[src/rtl/split_mfft_to_two_sfft_if.sv]
// Bundle for the splitter: serial sample input with ready/valid, per-sub-FFT frame-ready inputs,
// and the two aligned half-frame output streams.
interface split_mfft_to_two_sfft_if #(
    parameter int unsigned SIZE_BUFFER = 4,
    parameter int unsigned SIZE_DATA   = 16
);
    localparam int unsigned CNT_W = (SIZE_BUFFER > 1) ? SIZE_BUFFER - 1 : 1;

    logic [SIZE_DATA-1:0] i_data_i;
    logic [SIZE_DATA-1:0] i_data_q;
    logic                 i_valid;
    logic                 o_ready;
    logic                 i_resive_chet;
    logic                 i_resive_Nchet;
    logic [SIZE_DATA-1:0] o_data_chet_i;
    logic [SIZE_DATA-1:0] o_data_chet_q;
    logic [SIZE_DATA-1:0] o_data_Nchet_i;
    logic [SIZE_DATA-1:0] o_data_Nchet_q;
    logic                 o_flag_complete_chet;
    logic                 o_flag_complete_Nchet;
    logic [CNT_W-1:0]     o_counterSendData;
    logic                 o_overflow;

    modport master (
        output i_data_i, i_data_q, i_valid, i_resive_chet, i_resive_Nchet,
        input  o_ready, o_data_chet_i, o_data_chet_q, o_data_Nchet_i, o_data_Nchet_q,
               o_flag_complete_chet, o_flag_complete_Nchet, o_counterSendData, o_overflow
    );

    modport slave (
        input  i_data_i, i_data_q, i_valid, i_resive_chet, i_resive_Nchet,
        output o_ready, o_data_chet_i, o_data_chet_q, o_data_Nchet_i, o_data_Nchet_q,
               o_flag_complete_chet, o_flag_complete_Nchet, o_counterSendData, o_overflow
    );
endinterface

[src/rtl/split_mfft_to_two_sfft.sv]
// Decimation-in-time splitter: de-interleaves an NFFT-sample stream into even/odd half frames,
// double-buffered so one bank fills while the other streams to both sub-FFTs.
module split_mfft_to_two_sfft #(
    parameter int unsigned SIZE_BUFFER = 4,
    parameter int unsigned SIZE_DATA   = 16
) (
    input logic                     i_clk,
    input logic                     i_reset,
    split_mfft_to_two_sfft_if.slave bus
);
    localparam int unsigned NFFT   = 1 << SIZE_BUFFER;
    localparam int unsigned HALF   = NFFT / 2;
    localparam int unsigned CNT_W  = (SIZE_BUFFER > 1) ? SIZE_BUFFER - 1 : 1;
    localparam int unsigned WORD_W = 2 * SIZE_DATA;

    typedef enum logic [0:0] {StIdle, StSend} state_e;

    state_e                 r_state;
    logic [1:0]             r_full;
    logic [1:0]             w_full_d;
    logic                   r_wr_bank;
    logic                   r_rd_bank;
    logic                   w_wr_bank_d;
    logic [SIZE_BUFFER-1:0] r_wr_cnt;
    logic [CNT_W-1:0]       r_rd_idx;
    logic [CNT_W-1:0]       w_rd_idx_n;
    logic                   r_ready;
    logic                   r_overflow;
    logic                   r_flag;
    logic [SIZE_DATA-1:0]   r_out_ci;
    logic [SIZE_DATA-1:0]   r_out_cq;
    logic [SIZE_DATA-1:0]   r_out_ni;
    logic [SIZE_DATA-1:0]   r_out_nq;
    logic [CNT_W-1:0]       r_out_cnt;
    logic [WORD_W-1:0]      r_mem_chet  [NFFT];
    logic [WORD_W-1:0]      r_mem_nchet [NFFT];
    logic [WORD_W-1:0]      r_rd_chet;
    logic [WORD_W-1:0]      r_rd_nchet;
    logic                   w_accept;
    logic                   w_last_wr;
    logic                   w_start;
    logic                   w_last_rd;
    logic                   w_rd_en;
    logic [SIZE_BUFFER-1:0] w_waddr;
    logic [SIZE_BUFFER-1:0] w_raddr;

    assign w_accept  = bus.i_valid & r_ready;
    assign w_last_wr = w_accept & (r_wr_cnt == SIZE_BUFFER'(NFFT - 1));
    assign w_start   = (r_state == StIdle) & r_full[r_rd_bank]
                     & bus.i_resive_chet & bus.i_resive_Nchet;
    assign w_last_rd = (r_state == StSend) & (r_rd_idx == CNT_W'(HALF - 1));
    // RAM read runs one word ahead of the output registers
    assign w_rd_en    = w_start | ((r_state == StSend) & ~w_last_rd);
    assign w_rd_idx_n = w_start ? '0 : r_rd_idx + CNT_W'(1);

    // Bank bit on top, word index within the half below it
    assign w_waddr = (SIZE_BUFFER'(r_wr_bank) << (SIZE_BUFFER - 1)) | (r_wr_cnt >> 1);
    assign w_raddr = (SIZE_BUFFER'(r_rd_bank) << (SIZE_BUFFER - 1)) | SIZE_BUFFER'(w_rd_idx_n);

    assign w_wr_bank_d = r_wr_bank ^ w_last_wr;

    always_comb begin
        w_full_d = r_full;
        if (w_last_wr) w_full_d[r_wr_bank] = 1'b1;
        if (w_last_rd) w_full_d[r_rd_bank] = 1'b0;
    end

    always_ff @(posedge i_clk) begin
        if (w_accept & ~r_wr_cnt[0]) r_mem_chet[w_waddr] <= {bus.i_data_i, bus.i_data_q};
        if (w_accept & r_wr_cnt[0]) r_mem_nchet[w_waddr] <= {bus.i_data_i, bus.i_data_q};
        if (w_rd_en) begin
            r_rd_chet  <= r_mem_chet[w_raddr];
            r_rd_nchet <= r_mem_nchet[w_raddr];
        end
    end

    always_ff @(posedge i_clk or negedge i_reset) begin
        if (!i_reset) begin
            r_state    <= StIdle;
            r_full     <= '0;
            r_wr_bank  <= 1'b0;
            r_rd_bank  <= 1'b0;
            r_wr_cnt   <= '0;
            r_rd_idx   <= '0;
            r_ready    <= 1'b1;
            r_overflow <= 1'b0;
            r_flag     <= 1'b0;
            r_out_ci   <= '0;
            r_out_cq   <= '0;
            r_out_ni   <= '0;
            r_out_nq   <= '0;
            r_out_cnt  <= '0;
        end else begin
            r_full    <= w_full_d;
            r_wr_bank <= w_wr_bank_d;
            // A bank freed by SEND is seen here one cycle late, so o_ready rises after the burst
            r_ready   <= ~r_full[w_wr_bank_d];
            if (w_accept) r_wr_cnt <= r_wr_cnt + SIZE_BUFFER'(1);
            if (bus.i_valid & ~r_ready) r_overflow <= 1'b1;
            unique case (r_state)
                StIdle: begin
                    r_flag <= 1'b0;
                    if (w_start) begin
                        r_state  <= StSend;
                        r_rd_idx <= '0;
                    end
                end
                StSend: begin
                    r_flag    <= 1'b1;
                    r_out_ci  <= r_rd_chet[WORD_W-1:SIZE_DATA];
                    r_out_cq  <= r_rd_chet[SIZE_DATA-1:0];
                    r_out_ni  <= r_rd_nchet[WORD_W-1:SIZE_DATA];
                    r_out_nq  <= r_rd_nchet[SIZE_DATA-1:0];
                    r_out_cnt <= r_rd_idx;
                    if (w_last_rd) begin
                        r_state   <= StIdle;
                        r_rd_bank <= ~r_rd_bank;
                    end else begin
                        r_rd_idx <= w_rd_idx_n;
                    end
                end
                default: r_state <= StIdle;
            endcase
        end
    end

    assign bus.o_ready               = r_ready;
    assign bus.o_overflow            = r_overflow;
    assign bus.o_flag_complete_chet  = r_flag;
    assign bus.o_flag_complete_Nchet = r_flag;
    assign bus.o_data_chet_i         = r_out_ci;
    assign bus.o_data_chet_q         = r_out_cq;
    assign bus.o_data_Nchet_i        = r_out_ni;
    assign bus.o_data_Nchet_q        = r_out_nq;
    assign bus.o_counterSendData     = r_out_cnt;
endmodule

[src/flat_wrapper.sv]
// flat-port wrapper written by rule: the top's interface ports become plain ports
module split_mfft_to_two_sfft_flat 
#(
    parameter int unsigned SIZE_BUFFER = 4,
    parameter int unsigned SIZE_DATA   = 16
)
  (i_clk, i_reset, bus_i_data_i, bus_i_data_q, bus_i_valid, bus_i_resive_chet, bus_i_resive_Nchet, bus_o_ready, bus_o_data_chet_i, bus_o_data_chet_q, bus_o_data_Nchet_i, bus_o_data_Nchet_q, bus_o_flag_complete_chet, bus_o_flag_complete_Nchet, bus_o_counterSendData, bus_o_overflow);
  split_mfft_to_two_sfft_if #(.SIZE_BUFFER(SIZE_BUFFER), .SIZE_DATA(SIZE_DATA)) bus_i ();
  input logic i_clk;
  input logic i_reset;
  input wire logic [$bits(bus_i.i_data_i)-1:0] bus_i_data_i;
  input wire logic [$bits(bus_i.i_data_q)-1:0] bus_i_data_q;
  input wire logic [$bits(bus_i.i_valid)-1:0] bus_i_valid;
  input wire logic [$bits(bus_i.i_resive_chet)-1:0] bus_i_resive_chet;
  input wire logic [$bits(bus_i.i_resive_Nchet)-1:0] bus_i_resive_Nchet;
  output wire logic [$bits(bus_i.o_ready)-1:0] bus_o_ready;
  output wire logic [$bits(bus_i.o_data_chet_i)-1:0] bus_o_data_chet_i;
  output wire logic [$bits(bus_i.o_data_chet_q)-1:0] bus_o_data_chet_q;
  output wire logic [$bits(bus_i.o_data_Nchet_i)-1:0] bus_o_data_Nchet_i;
  output wire logic [$bits(bus_i.o_data_Nchet_q)-1:0] bus_o_data_Nchet_q;
  output wire logic [$bits(bus_i.o_flag_complete_chet)-1:0] bus_o_flag_complete_chet;
  output wire logic [$bits(bus_i.o_flag_complete_Nchet)-1:0] bus_o_flag_complete_Nchet;
  output wire logic [$bits(bus_i.o_counterSendData)-1:0] bus_o_counterSendData;
  output wire logic [$bits(bus_i.o_overflow)-1:0] bus_o_overflow;
  assign bus_i.i_data_i = bus_i_data_i;
  assign bus_i.i_data_q = bus_i_data_q;
  assign bus_i.i_valid = bus_i_valid;
  assign bus_i.i_resive_chet = bus_i_resive_chet;
  assign bus_i.i_resive_Nchet = bus_i_resive_Nchet;
  assign bus_o_ready = bus_i.o_ready;
  assign bus_o_data_chet_i = bus_i.o_data_chet_i;
  assign bus_o_data_chet_q = bus_i.o_data_chet_q;
  assign bus_o_data_Nchet_i = bus_i.o_data_Nchet_i;
  assign bus_o_data_Nchet_q = bus_i.o_data_Nchet_q;
  assign bus_o_flag_complete_chet = bus_i.o_flag_complete_chet;
  assign bus_o_flag_complete_Nchet = bus_i.o_flag_complete_Nchet;
  assign bus_o_counterSendData = bus_i.o_counterSendData;
  assign bus_o_overflow = bus_i.o_overflow;
  split_mfft_to_two_sfft #(.SIZE_BUFFER(SIZE_BUFFER), .SIZE_DATA(SIZE_DATA)) u_core (.i_clk(i_clk), .i_reset(i_reset), .bus(bus_i));
endmodule
[config.mk]
export PLATFORM = asap7
export DESIGN_NAME = split_mfft_to_two_sfft_flat
export DESIGN_NICKNAME = d
export VERILOG_FILES = /design/src/rtl/split_mfft_to_two_sfft_if.sv /design/src/rtl/split_mfft_to_two_sfft.sv /design/src/flat_wrapper.sv
export SDC_FILE = /design/constraint.sdc
export NUM_CORES = 1
export LEC_CHECK = 0
export BUFFER_PORTS_ARGS = -buffer_cell BUFx2_ASAP7_75t_R
export CAP_MARGIN = 20
export CORE_MARGIN = 1.5
export CORE_UTILIZATION = 35
export CORNER = WC
export DETAILED_ROUTE_END_ITERATION = 8
export PLACE_DENSITY = 0.52
export SLEW_MARGIN = 25
export SYNTH_ARGS = -nofsm -noshare
export SYNTH_HDL_FRONTEND = slang
export SYNTH_SLANG_ARGS = --single-unit
[constraint.sdc]
# times in ps, capacitances in fF
create_clock -name i_clk -period 580 [get_ports i_clk]
set_clock_uncertainty 10 [all_clocks]
set_input_delay 29 -clock i_clk [delete_from_list [all_inputs] [get_ports i_clk]]
set_output_delay 29 -clock i_clk [all_outputs]
set_load 1 [all_outputs]
==> metrics, run 1 <==
global-route wire length before repair=between 30000 and 40000 um; drt via density=just under 9; post-synthesis instance area=between 700 and 800 um^2; Hold Vio Cnt, Final=0; leak pwr=9080 nW; post-synthesis instance total=5552; endpoint of the most critical setup path=u_core.r_rd_nchet[9]; worst vdd ir=about 4300 uV; sort of element at the start of the critical path=flop; Std-Cell Rows=about 170; Clock Pin Slew Worst Setup and Hold Paths=22 ps; R2R Setup Slk=-2 ps; area of the core=about 2100 um^2; postcts setup bufs=0; number of buffers created by CTS=68; number of port buffers=between 100 and 150; initial detailed-routing violation count=1372; CTS HTree Levels=3; Maximum Capacitance Violations=0; ratio of cells with drive above 1 in the final layout=approximately a quarter; Worst EP required=~670 ps; path type of the worst setup path=reg2reg; DRT Pass-1 Iters=6; clock latency on the worst-skew pair=approximately 130 ps; most used flip-flop cell after synthesis=DFFHQNx1_ASAP7_75t_R; RSZ-0062 raised after global routing=yes; number of vias after detailed routing=53100; Routed M3 length=slightly above 10000 um; register area share after synthesis=46.3%; Die Y=roughly 49 um; clock root cell=BUFx16f_ASAP7_75t_R; pin count of the biggest net entering global routing=60; sort of element at the end of the critical path=flop; leftover overflow at the end of global routing=0; TritonCTS clock tree=done; crit-path max FO=53; number of antenna repair diodes=0; Core Util, Final=roughly 38%; share of synthesized flip-flops with an asynchronous set or reset=approximately 7%; final setup margin=-2.19 ps; violated checks=setup timing; count of final setup violators=1; routability congestion estimate from global placement=0.582; endpoint of the worst-slack reg-to-reg timing path=u_core.r_rd_nchet[9]; status=complete, but fails checks; final wirelength=approximately 22000 um; leading cell type in the layout, fill and taps excluded=AO21x1_ASAP7_75t_R; post-detailed-route DRC marker count=0; top library cells by usage in the layout, fill and taps aside=AO21x1_ASAP7_75t_R, DFFHQNx1_ASAP7_75t_R, NOR2x1_ASAP7_75t_R; relative slew slack=between 10% and 20%; number of non-filler instances in the completed layout=between 6000 and 7000; M4 wire len=between 2000 and 2500 um; length in cells of the worst reg-to-reg path=6; Largest stage delay, worst path=140 ps; number of unique standard cell types used by synthesis=40; minimum clock period after layout=~580 ps; number of cells after detailed placement=5878; clock tree buffer depth=3; growth of design area from synthesis to finish=7.17%; total number of clock tree sinks=between 1000 and 1500; Post-Route Setup TNS=-2.19 ps; Die Outline Area=approximately 2400 um^2; Worst Setup SP=u_core.r_rd_idx[2]; ordered cell list for the critical path=INVx4 > BUFx5 > AO221x1 > OA211x2 > OA21x2 > AOI22x1; pwr/cell area=approximately 13000 nW/um^2; M2 WL=roughly 10000 um; routed length per placed instance=~3.7 um; WP data arrival=671 ps; vias in the first global route=44200; transition at the pin with the smallest max-transition slack=about 290 ps; GRT Resource Usage Total=between 10% and 20%; Period Utilization, post-route=100%; total of flip-flops plus latches after synthesis=approximately 1200; master of the slowest instance on the critical path=DFFASRHQNx1_ASAP7_75t_R; count of nets left with antenna violations after detail routing=0; FMAX=about 1.7 GHz; post-CTS sizing=0; warning count from the yosys run=1; start of the worst register-to-register path=u_core.r_rd_idx[2]; net count reported at finish=approximately 5600; Setup WS pre-CTS=around 31 ps; Slew Viols, Final=0; kind of path behind the tightest hold check=in2async; Mean Syn Cell Area=0.135 um^2; half-perimeter wire length of the detailed placement result=14200 um; starting density of the core=a little over a third; worst hold-check slack=9.43 ps; Top Ports=between 100 and 150; Die Wd=49.3 um
==> worst min-delay path by stage <==
stage / startpoint / endpoint / slack, ps / cells after the start
after global routing: bus_i_data_i[6] / u_core.r_mem_chet[3][22] / 3 / 5
after CTS: i_reset / u_core.r_full[1] / 1 / 5
final: i_reset / u_core.bus.o_data_Nchet_i[11] / 9 / 5
after detailed placement: i_reset / u_core.bus.o_data_chet_i[7] / 55 / 1
after global placement: i_reset / u_core.bus.o_data_Nchet_i[12] / 56 / 1
after floorplan: i_reset / u_core.bus.o_ready / -24 / 0
==> kinds of logic after synthesis <==
| kind of cell | synth area share (%) |
|---|---|
| AOI/OAI and AO/OA | 30.3 |
| and+or+nand+nor | 16.9 |
| DFF | 46.3 |
| buffers and inverters | 6.39 |
| xor gates and xnor gates | 0.128 |
| other | 0.00582 |
==> cells in the mapped netlist (46+ instances only) <==
master,number,area (um^2)
AO21x1_ASAP7_75t_R,1302,114
DFFHQNx1_ASAP7_75t_R,1088,317
NOR2x1_ASAP7_75t_R,1010,88.4
BUFx2_ASAP7_75t_R,554,40.4
OA21x2_ASAP7_75t_R,413,42.2
AO221x1_ASAP7_75t_R,154,22.5
AND2x2_ASAP7_75t_R,126,11.0
INVx1_ASAP7_75t_R,123,5.38
NAND2x1_ASAP7_75t_R,114,9.97
OA211x2_ASAP7_75t_R,112,13.1
DFFASRHQNx1_ASAP7_75t_R,82,31.1
OR2x2_ASAP7_75t_R,55,4.81
AO22x1_ASAP7_75t_R,46,6.04
OR3x1_ASAP7_75t_R,46,4.02
==> what timing repair did <==
action                                  in CTS  in global routing
hold endpoints to repair                   962                 31
hold buffers                                52                  8
endpoints found under the setup margin       0                  3
==> metal layers <==
metal	vias to the layer above	track usage [%]	part of all wire (%)
M7	-	0	0
M6	0	0	0
M5	0	1.31	1.4
M4	234	1.99	9.0
M3	3051	20.4	46
M2	30700	27.6	44
M1	19100	-	-
==> state kept, by name (all words and copies together), names as in the netlist <==
name                              count
u_core.r_mem_chet                   512
u_core.bus.o_counterSendData          3
u_core.bus.o_overflow                 1
u_core.r_state                        1
u_core.r_wr_bank                      1
u_core.bus.o_ready                    1
u_core.bus.o_data_chet_q             16
u_core.r_rd_idx                       3
u_core.r_mem_nchet                  512
u_core.bus.o_data_chet_i             16
u_core.r_rd_bank                      1
u_core.bus.o_flag_complete_Nchet      1
u_core.bus.o_data_Nchet_q            16
u_core.r_rd_nchet                    32
u_core.bus.o_data_Nchet_i            16
u_core.r_rd_chet                     32
u_core.r_full                         2
u_core.r_wr_cnt                       4
==> power breakdown <==
part / total, mW / switching [mW] / internal (mW)
logic: 4.69 / 2.12 / 2.57
clock network: 1.72 / 0.673 / 1.05
registers: 4.16 / 0.602 / 3.56
==> per-stage QoR <==
stage	total power [mW]	cell area, um^2
after floorplan	8.01	755
after global placement	8.85	762
after detailed placement	8.86	763
after CTS	10.6	803
after global routing	10.9	806
final	10.6	806
==> worst max-delay path, delay by kind of cell, from the launching register on <==
| kind | cells | cell delay (ps) |
|---|---|---|
| DFF | 1 | 140 |
| buffers and inverters | 2 | 106 |
| AOI/OAI and AO/OA | 4 | 216 |
==> layout make-up <==
cell class,instances,area (um^2)
clock inverter,11,0.802
tap,428,12.5
timing repair buffer,465,44.5
multi-input combinational,3679,355
inverter,126,5.67
clock buffer,109,34.9
sequential,1170,348
tie,82,3.59
fill,9936,1330
(Power assumes the default switching activity.)
==> inputs of run 2 (changes only) <==
--- a/config.mk
+++ b/config.mk
@@ -5,6 +5,7 @@
 export SDC_FILE = /design/constraint.sdc
 export NUM_CORES = 1
 export LEC_CHECK = 0
+export ABC_AREA = 1
 export BUFFER_PORTS_ARGS = -buffer_cell BUFx2_ASAP7_75t_R
 export CAP_MARGIN = 20
 export CORE_MARGIN = 1.5
@@ -12,6 +13,7 @@
 export CORNER = WC
 export DETAILED_ROUTE_END_ITERATION = 8
 export PLACE_DENSITY = 0.52
+export SKIP_CTS_REPAIR_TIMING = 1
 export SLEW_MARGIN = 25
 export SYNTH_ARGS = -nofsm -noshare
 export SYNTH_HDL_FRONTEND = slang
==> constraint.sdc (replaced) <==
# times in ps, capacitances in fF
create_clock -name i_clk -period 641 [get_ports i_clk]
set_clock_uncertainty 10 [all_clocks]
set_input_delay 32.05 -clock i_clk [delete_from_list [all_inputs] [get_ports i_clk]]
set_output_delay 32.05 -clock i_clk [all_outputs]
set_load 1 [all_outputs]
==> run 2 against run 1 <==
  * The run now ends clean
  * Total power shrank 0.67%
  * Cell area increased by 8.9%
  * Routed wire length shrank 2.9%
  * Critical endpoint is now u_core.r_rd_chet[4]
  * Largest power group unchanged
  * Highest routed layer unchanged
==> metrics, run 2 <==
CTS HTree Levels=3 (unchanged); DRT Pass-1 Iters=5 (-1); drt via density=7.83 (-10%); number of vias after detailed routing=54400 (+2.5%); total of flip-flops plus latches after synthesis=1170 (unchanged); Routed M3 length=10800 um (+6.2%); half-perimeter wire length of the detailed placement result=13700 um (-3.3%); flip-flop and latch area=348 um^2 (unchanged); crit-path max FO=23 (-57%); post-detailed-route DRC marker count=0 (unchanged); sort of element at the end of the critical path=flop; kind of path behind the tightest hold check=in2async; Std-Cell Rows=178 (+4.1%); leak pwr=9900 nW (+8.9%); warning count from the yosys run=1 (unchanged); relative slew slack=27.9% (+17 points); Core Util, Final=37.7% (+0.060 points); global-route wire length before repair=30900 um (+0.43%); Period Utilization, post-route=95.3% (-5.0 points); number of port buffers=107 (unchanged); Mean Syn Cell Area=0.129 um^2 (-4.8%); top library cells by usage in the layout, fill and taps aside=NAND2x1_ASAP7_75t_R, DFFHQNx1_ASAP7_75t_R, AOI21x1_ASAP7_75t_R; Die Outline Area=2650 um^2 (+8.7%); starting density of the core=35.3% (+0.18 points); top cell types by occurrence after synthesis=NAND2x1_ASAP7_75t_R, DFFHQNx1_ASAP7_75t_R, AOI21x1_ASAP7_75t_R; Largest stage delay, worst path=104 ps (-36 ps); start of the worst register-to-register path=u_core.r_state; vias in the first global route=47100 (+6.5%); post-synthesis instance area=821 um^2 (+9.3%); initial detailed-routing violation count=792 (-42%); pwr/cell area=12000 nW/um^2 (-8.8%); leading cell type in the layout, fill and taps excluded=NAND2x1_ASAP7_75t_R; worst vdd ir=5270 uV (+23%); Worst EP required=737 ps (+68 ps); number of antenna repair diodes=0 (unchanged); Die Wd=51.4 um (+4.2%); number of unique standard cell types used by synthesis=32 (-20%); status=finished, final reports clean; final wirelength=21600 um (-2.9%); growth of design area from synthesis to finish=6.80%; net count reported at finish=6479 (+15%); Hold Vio Cnt, Final=0 (unchanged); clock latency on the worst-skew pair=136 ps (+3 ps); sort of element at the start of the critical path=flop; ratio of cells with drive above 1 in the final layout=19.7% (-4.7 points); register area share after synthesis=42.4% (-3.9 points); share of synthesized flip-flops with an asynchronous set or reset=7.01% (unchanged); routed length per placed instance=3.11 um (-15%); count of nets left with antenna violations after detail routing=0 (unchanged); ordered cell list for the critical path=NAND3x1 > INVx1 > AOI21x1 > BUFx6f > BUFx5 > OA21x2 > NAND2x1 > NAND2x1 > NAND2x1 > AOI21x1; Top Ports=108 (unchanged); M4 wire len=1170 um (-42%); cell type contributing the most total cell area after synthesis=DFFHQNx1_ASAP7_75t_R; Maximum Capacitance Violations=0 (unchanged); top area cells in the synthesized netlist=DFFHQNx1_ASAP7_75t_R, NAND2x1_ASAP7_75t_R, AOI21x1_ASAP7_75t_R; M2 WL=9360 um (-4.4%); Setup WS pre-CTS=14.3 ps (-16.4 ps); clock tree buffer depth=3 (unchanged); GRT Resource Usage Total=9.52% (-1.0 points); power consumption=10.5 mW (-0.67%); R2R Setup Slk=30 ps (+32 ps); post-route cell area=877 um^2 (+8.9%); biggest registers after layout=u_core.r_mem_chet (512), u_core.r_mem_nchet (512); pin count of the biggest net entering global routing=53 (-12%); leftover overflow at the end of global routing=0 (unchanged); most used cell along the critical path=NAND2x1_ASAP7_75t_R; transition at the pin with the smallest max-transition slack=231 ps (-54.7 ps); minimum clock period after layout=611 ps (+29.0 ps); count of final setup violators=0 (-1); final setup margin=29.9 ps (+32.0 ps); clock root cell=BUFx16f_ASAP7_75t_R; area taken by multi-input logic gates=412 um^2 (+16%); Slew Viols, Final=0 (unchanged); number of buffers created by CTS=71 (+4.4%); TritonCTS clock tree=done; total number of clock tree sinks=1170 (unchanged); RSZ-0062 raised after global routing=no; FMAX=1.64 GHz (-4.7%); area share of the largest cell type after synthesis=38.6% (-3.6 points); post-synthesis instance total=6371 (+15%); Die Y=51.4 um (+4.2%); routability congestion estimate from global placement=0.553 (-5.0%); Clock Pin Slew Worst Setup and Hold Paths=21 ps (about the same); most used standard cell by instance count after synthesis=NAND2x1_ASAP7_75t_R; endpoint of the worst-slack reg-to-reg timing path=u_core.r_rd_chet[4]; WP data arrival=707 ps (+36 ps); master of the slowest instance on the critical path=DFFASRHQNx1_ASAP7_75t_R; Post-Route Setup TNS=0 ps (+2.19 ps); most used flip-flop cell after synthesis=DFFHQNx1_ASAP7_75t_R; area of placed instances=831 um^2 (+8.9%); length in cells of the worst reg-to-reg path=10 (+4); area of the core=2330 um^2 (+8.7%); fillcell total=11100 (+12%); path type of the worst setup path=reg2reg
==> run 2: power breakdown <==
part | leakage [nW] | total (mW) | internal, mW | switching (mW)
clock | 872 | 1.70 | 1.06 | 0.639
sequential | 3640 | 3.64 | 3.13 | 0.500
combinational | 5390 | 5.17 | 2.19 | 2.98
total | 9900 | 10.5 | 6.38 | 4.12
==> run 2: worst max-delay path: cells and delay by family, from the launching register on <==
kind	cells	cell delay [ps]
buffers and inverters	3	190
and+or+nand+nor	4	117
AOI/OAI and AO/OA	3	118
DFF	1	104
==> run 2: per-stage QoR <==
stage / hold slack, ps / cells
floorplan: -20.8 / 6452
global placement: 56.4 / 6746
detailed placement: 56.2 / 6752
CTS: -103 / 6883
global route: 0.225 / 6946
finish: 7.20 / 6946
==> run 2: metal layers <==
layer	up-vias	share of wire, %	GRT usage (%)
M7	-	0	0
M6	0	0	0
M5	0	1.5	1.14
M4	207	5.4	1.32
M3	2049	50	20.0
M2	31700	43	23.6
M1	20500	-	-
==> run 2: cell type report <==
| cell class | count | area share [%] |
|---|---|---|
| well taps | 446 | 1.48 |
| inverters | 440 | 2.22 |
| clock buffers | 115 | 4.38 |
| tie cells | 82 | 0.409 |
| multi-input cells | 4252 | 46.9 |
| clock inverters | 16 | 0.173 |
| flip-flops and latches | 1170 | 39.7 |
| repair buffers | 425 | 4.70 |
==> run 2: cells by family (layout without fill, tap and decap cells) <==
group,count (synthesis),after routing,share of synthesized area [%]
AOI/OAI and AO/OA,2202,2202,28.1
other,1,82,0.00533
and+or+nand+nor,2044,2044,21.9
xor gates and xnor gates,6,6,0.119
DFF,1170,1170,42.4
buffers and inverters,948,996,7.47
==> run 2: how the worst max path moves through the flow <==
stage	start	to	slack (ps)	cells past startpoint
after floorplan	u_core.r_rd_bank	u_core.r_rd_nchet[12]	160	13
after global placement	u_core.r_rd_idx[0]	u_core.r_rd_nchet[9]	26	10
after detailed placement	u_core.r_rd_idx[0]	u_core.r_rd_chet[28]	14	10
after CTS	u_core.r_rd_idx[0]	u_core.r_rd_chet[28]	7	10
after global routing	u_core.r_state	u_core.r_rd_nchet[22]	12	10
final	u_core.r_state	u_core.r_rd_chet[4]	30	10
==> inputs of run 3 (changes only) <==
--- a/config.mk
+++ b/config.mk
@@ -13,7 +13,7 @@
 export CORNER = WC
 export DETAILED_ROUTE_END_ITERATION = 8
 export PLACE_DENSITY = 0.52
-export SKIP_CTS_REPAIR_TIMING = 1
+export RECOVER_POWER = 100
 export SLEW_MARGIN = 25
 export SYNTH_ARGS = -nofsm -noshare
 export SYNTH_HDL_FRONTEND = slang
==> run 3 against run 2 <==
  * The flow now finishes with violations (slew limit)
  * Via count rose by 0.13%
  * Cell area decreased by 0.22%
  * Highest routed layer unchanged
  * First-iteration DRC count decreased by 4.4%
  * Largest power group unchanged
  * Final cell count up 0.30%
==> metrics, run 3 (synthesized netlist as in run 2, its figures left out) <==
path type of the worst setup path=reg2reg; RSZ-0062 raised after global routing=no; pwr/cell area=12000 nW/um^2 (+0.20%); Slew Viols, Final=44 (+44); DRT Pass-1 Iters=5 (unchanged); M4 wire len=1170 um (-0.68%); status=complete, but fails checks; relative slew slack=-11.4% (-39 points); Clock Pin Slew Worst Setup and Hold Paths=21 ps (about the same); power consumption=10.5 mW (about the same); worst hold-check slack=15.2 ps (+7.98 ps); number of vias after detailed routing=54500 (+0.13%); count of final setup violators=0 (unchanged); area taken by multi-input logic gates=411 um^2 (-0.11%); leak pwr=9780 nW (-1.2%); Die Wd=51.4 um (unchanged); violated checks=slew limit; initial detailed-routing violation count=757 (-4.4%); leading cell type in the layout, fill and taps excluded=NAND2x1_ASAP7_75t_R; pin count of the biggest net entering global routing=53 (unchanged); Top Ports=108 (unchanged); Period Utilization, post-route=96.6% (+1.2 points); CTS HTree Levels=3 (unchanged); post-route cell area=875 um^2 (-0.22%); Std-Cell Rows=178 (unchanged); FMAX=1.62 GHz (-1.3%); WP data arrival=715 ps (+8 ps); Setup WS pre-CTS=14.3 ps (unchanged); transition at the pin with the smallest max-transition slack=357 ps (+126 ps); leftover overflow at the end of global routing=0 (unchanged); Hold Vio Cnt, Final=0 (unchanged); crit-path max FO=37 (+61%); Post-Route Setup TNS=0 ps (unchanged); global-route wire length before repair=31100 um (+0.83%); minimum clock period after layout=619 ps (+8.00 ps); Routed M3 length=10800 um (+0.51%); vias in the first global route=47400 (+0.67%); ratio of cells with drive above 1 in the final layout=19.8% (+0.12 points); sort of element at the start of the critical path=flop; top library cells by usage in the layout, fill and taps aside=NAND2x1_ASAP7_75t_R, DFFHQNx1_ASAP7_75t_R, AOI21x1_ASAP7_75t_R; total number of clock tree sinks=1170 (unchanged); worst vdd ir=5260 uV (-0.20%); biggest registers after layout=u_core.r_mem_chet (512), u_core.r_mem_nchet (512); Die Y=51.4 um (unchanged); final setup margin=21.8 ps (-8.00 ps); area of placed instances=831 um^2 (unchanged); net count reported at finish=6500 (+0.32%); drt via density=7.82 (-0.17%); flip-flop and latch area=348 um^2 (unchanged); number of buffers created by CTS=71 (unchanged); growth of design area from synthesis to finish=6.56%; number of port buffers=107 (unchanged); M2 WL=9390 um (+0.34%); Die Outline Area=2650 um^2 (unchanged); routed length per placed instance=3.12 um (+0.18%); TritonCTS clock tree=done; count of nets left with antenna violations after detail routing=0 (unchanged); half-perimeter wire length of the detailed placement result=13700 um (unchanged); starting density of the core=35.3% (unchanged); sort of element at the end of the critical path=flop; clock root cell=BUFx16f_ASAP7_75t_R; Worst EP required=737 ps (about the same); Maximum Capacitance Violations=0 (unchanged); routability congestion estimate from global placement=0.553 (unchanged); GRT Resource Usage Total=9.61% (+0.088 points); fillcell total=11200 (+0.63%); area of the core=2330 um^2 (unchanged); clock tree buffer depth=3 (unchanged); clock latency on the worst-skew pair=136 ps (about the same); final wirelength=21700 um (+0.48%); number of antenna repair diodes=0 (unchanged); kind of path behind the tightest hold check=in2reg; post-detailed-route DRC marker count=0 (unchanged)
==> run 3: path summary, 6_finish.rpt <==
kind	start	endpoint	slack, ps	depth (start not counted)
max in group asynchronous	i_reset	u_core.bus.o_ready	377	6
max reg2reg	u_core.r_state	u_core.r_rd_chet[1]	22	10
min	bus_i_data_q[4]	u_core.r_mem_nchet[3][4]	15	3
max	u_core.r_state	u_core.r_rd_chet[1]	22	10
min in group asynchronous	i_reset	u_core.bus.o_data_chet_i[4]	76	5
min reg2reg	u_core.bus.o_counterSendData[0]	u_core.bus.o_counterSendData[0]	78	1
==> run 3: through the flow <==
stage,utilization [%],instances
floorplan,-,6452
global placement,35.7,6746
detailed placement,35.7,6752
CTS,37.7,6953
global route,37.6,6967
finish,37.6,6967
==> run 3: final cells by class <==
cell class / count / area share [%]
multi-input cells: 4252 / 47.0
repair buffers: 446 / 4.54
clock inverters: 16 / 0.173
clock buffers: 115 / 4.39
well taps: 446 / 1.49
inverters: 440 / 2.22
flip-flops and latches: 1170 / 39.8
tie cells: 82 / 0.410
==> run 3: layer usage <==
layer	up-vias	part of all wire (%)	global-route usage, %
M7	-	0	0
M6	0	0	0
M1	20500	-	-
M3	2062	50	20.3
M4	232	5.4	1.25
M5	0	1.6	1.05
M2	31600	43	23.9
==> run 3: timing repair <==
| item | CTS | global route |
|---|---|---|
| setup buffers | 0 | 4 |
| setup endpoints to repair | 0 | 54 |
| endpoints found under the hold margin | 570 | 0 |
| hold buffers | 70 | 0 |
==> run 3: report_power, final <==
| group | switching [mW] | internal [mW] | leakage, nW | total, mW |
|---|---|---|---|---|
| clock network | 0.639 | 1.06 | 872 | 1.70 |
| registers | 0.500 | 3.13 | 3640 | 3.64 |
| logic | 2.98 | 2.19 | 5270 | 5.17 |
| total | 4.12 | 6.38 | 9780 | 10.5 |
==> run 3: critical path, cell delays in order, from the launching register on <==
cell,delay [ps]
DFFASRHQNx1_ASAP7_75t_R,104
NAND3x1_ASAP7_75t_R,58
INVx1_ASAP7_75t_R,51
AOI21x1_ASAP7_75t_R,47
BUFx6f_ASAP7_75t_R,48
BUFx4_ASAP7_75t_R,100
OA21x2_ASAP7_75t_R,68
NAND2x1_ASAP7_75t_R,16
NAND2x1_ASAP7_75t_R,22
NAND2x1_ASAP7_75t_R,18
AOI21x1_ASAP7_75t_R,19
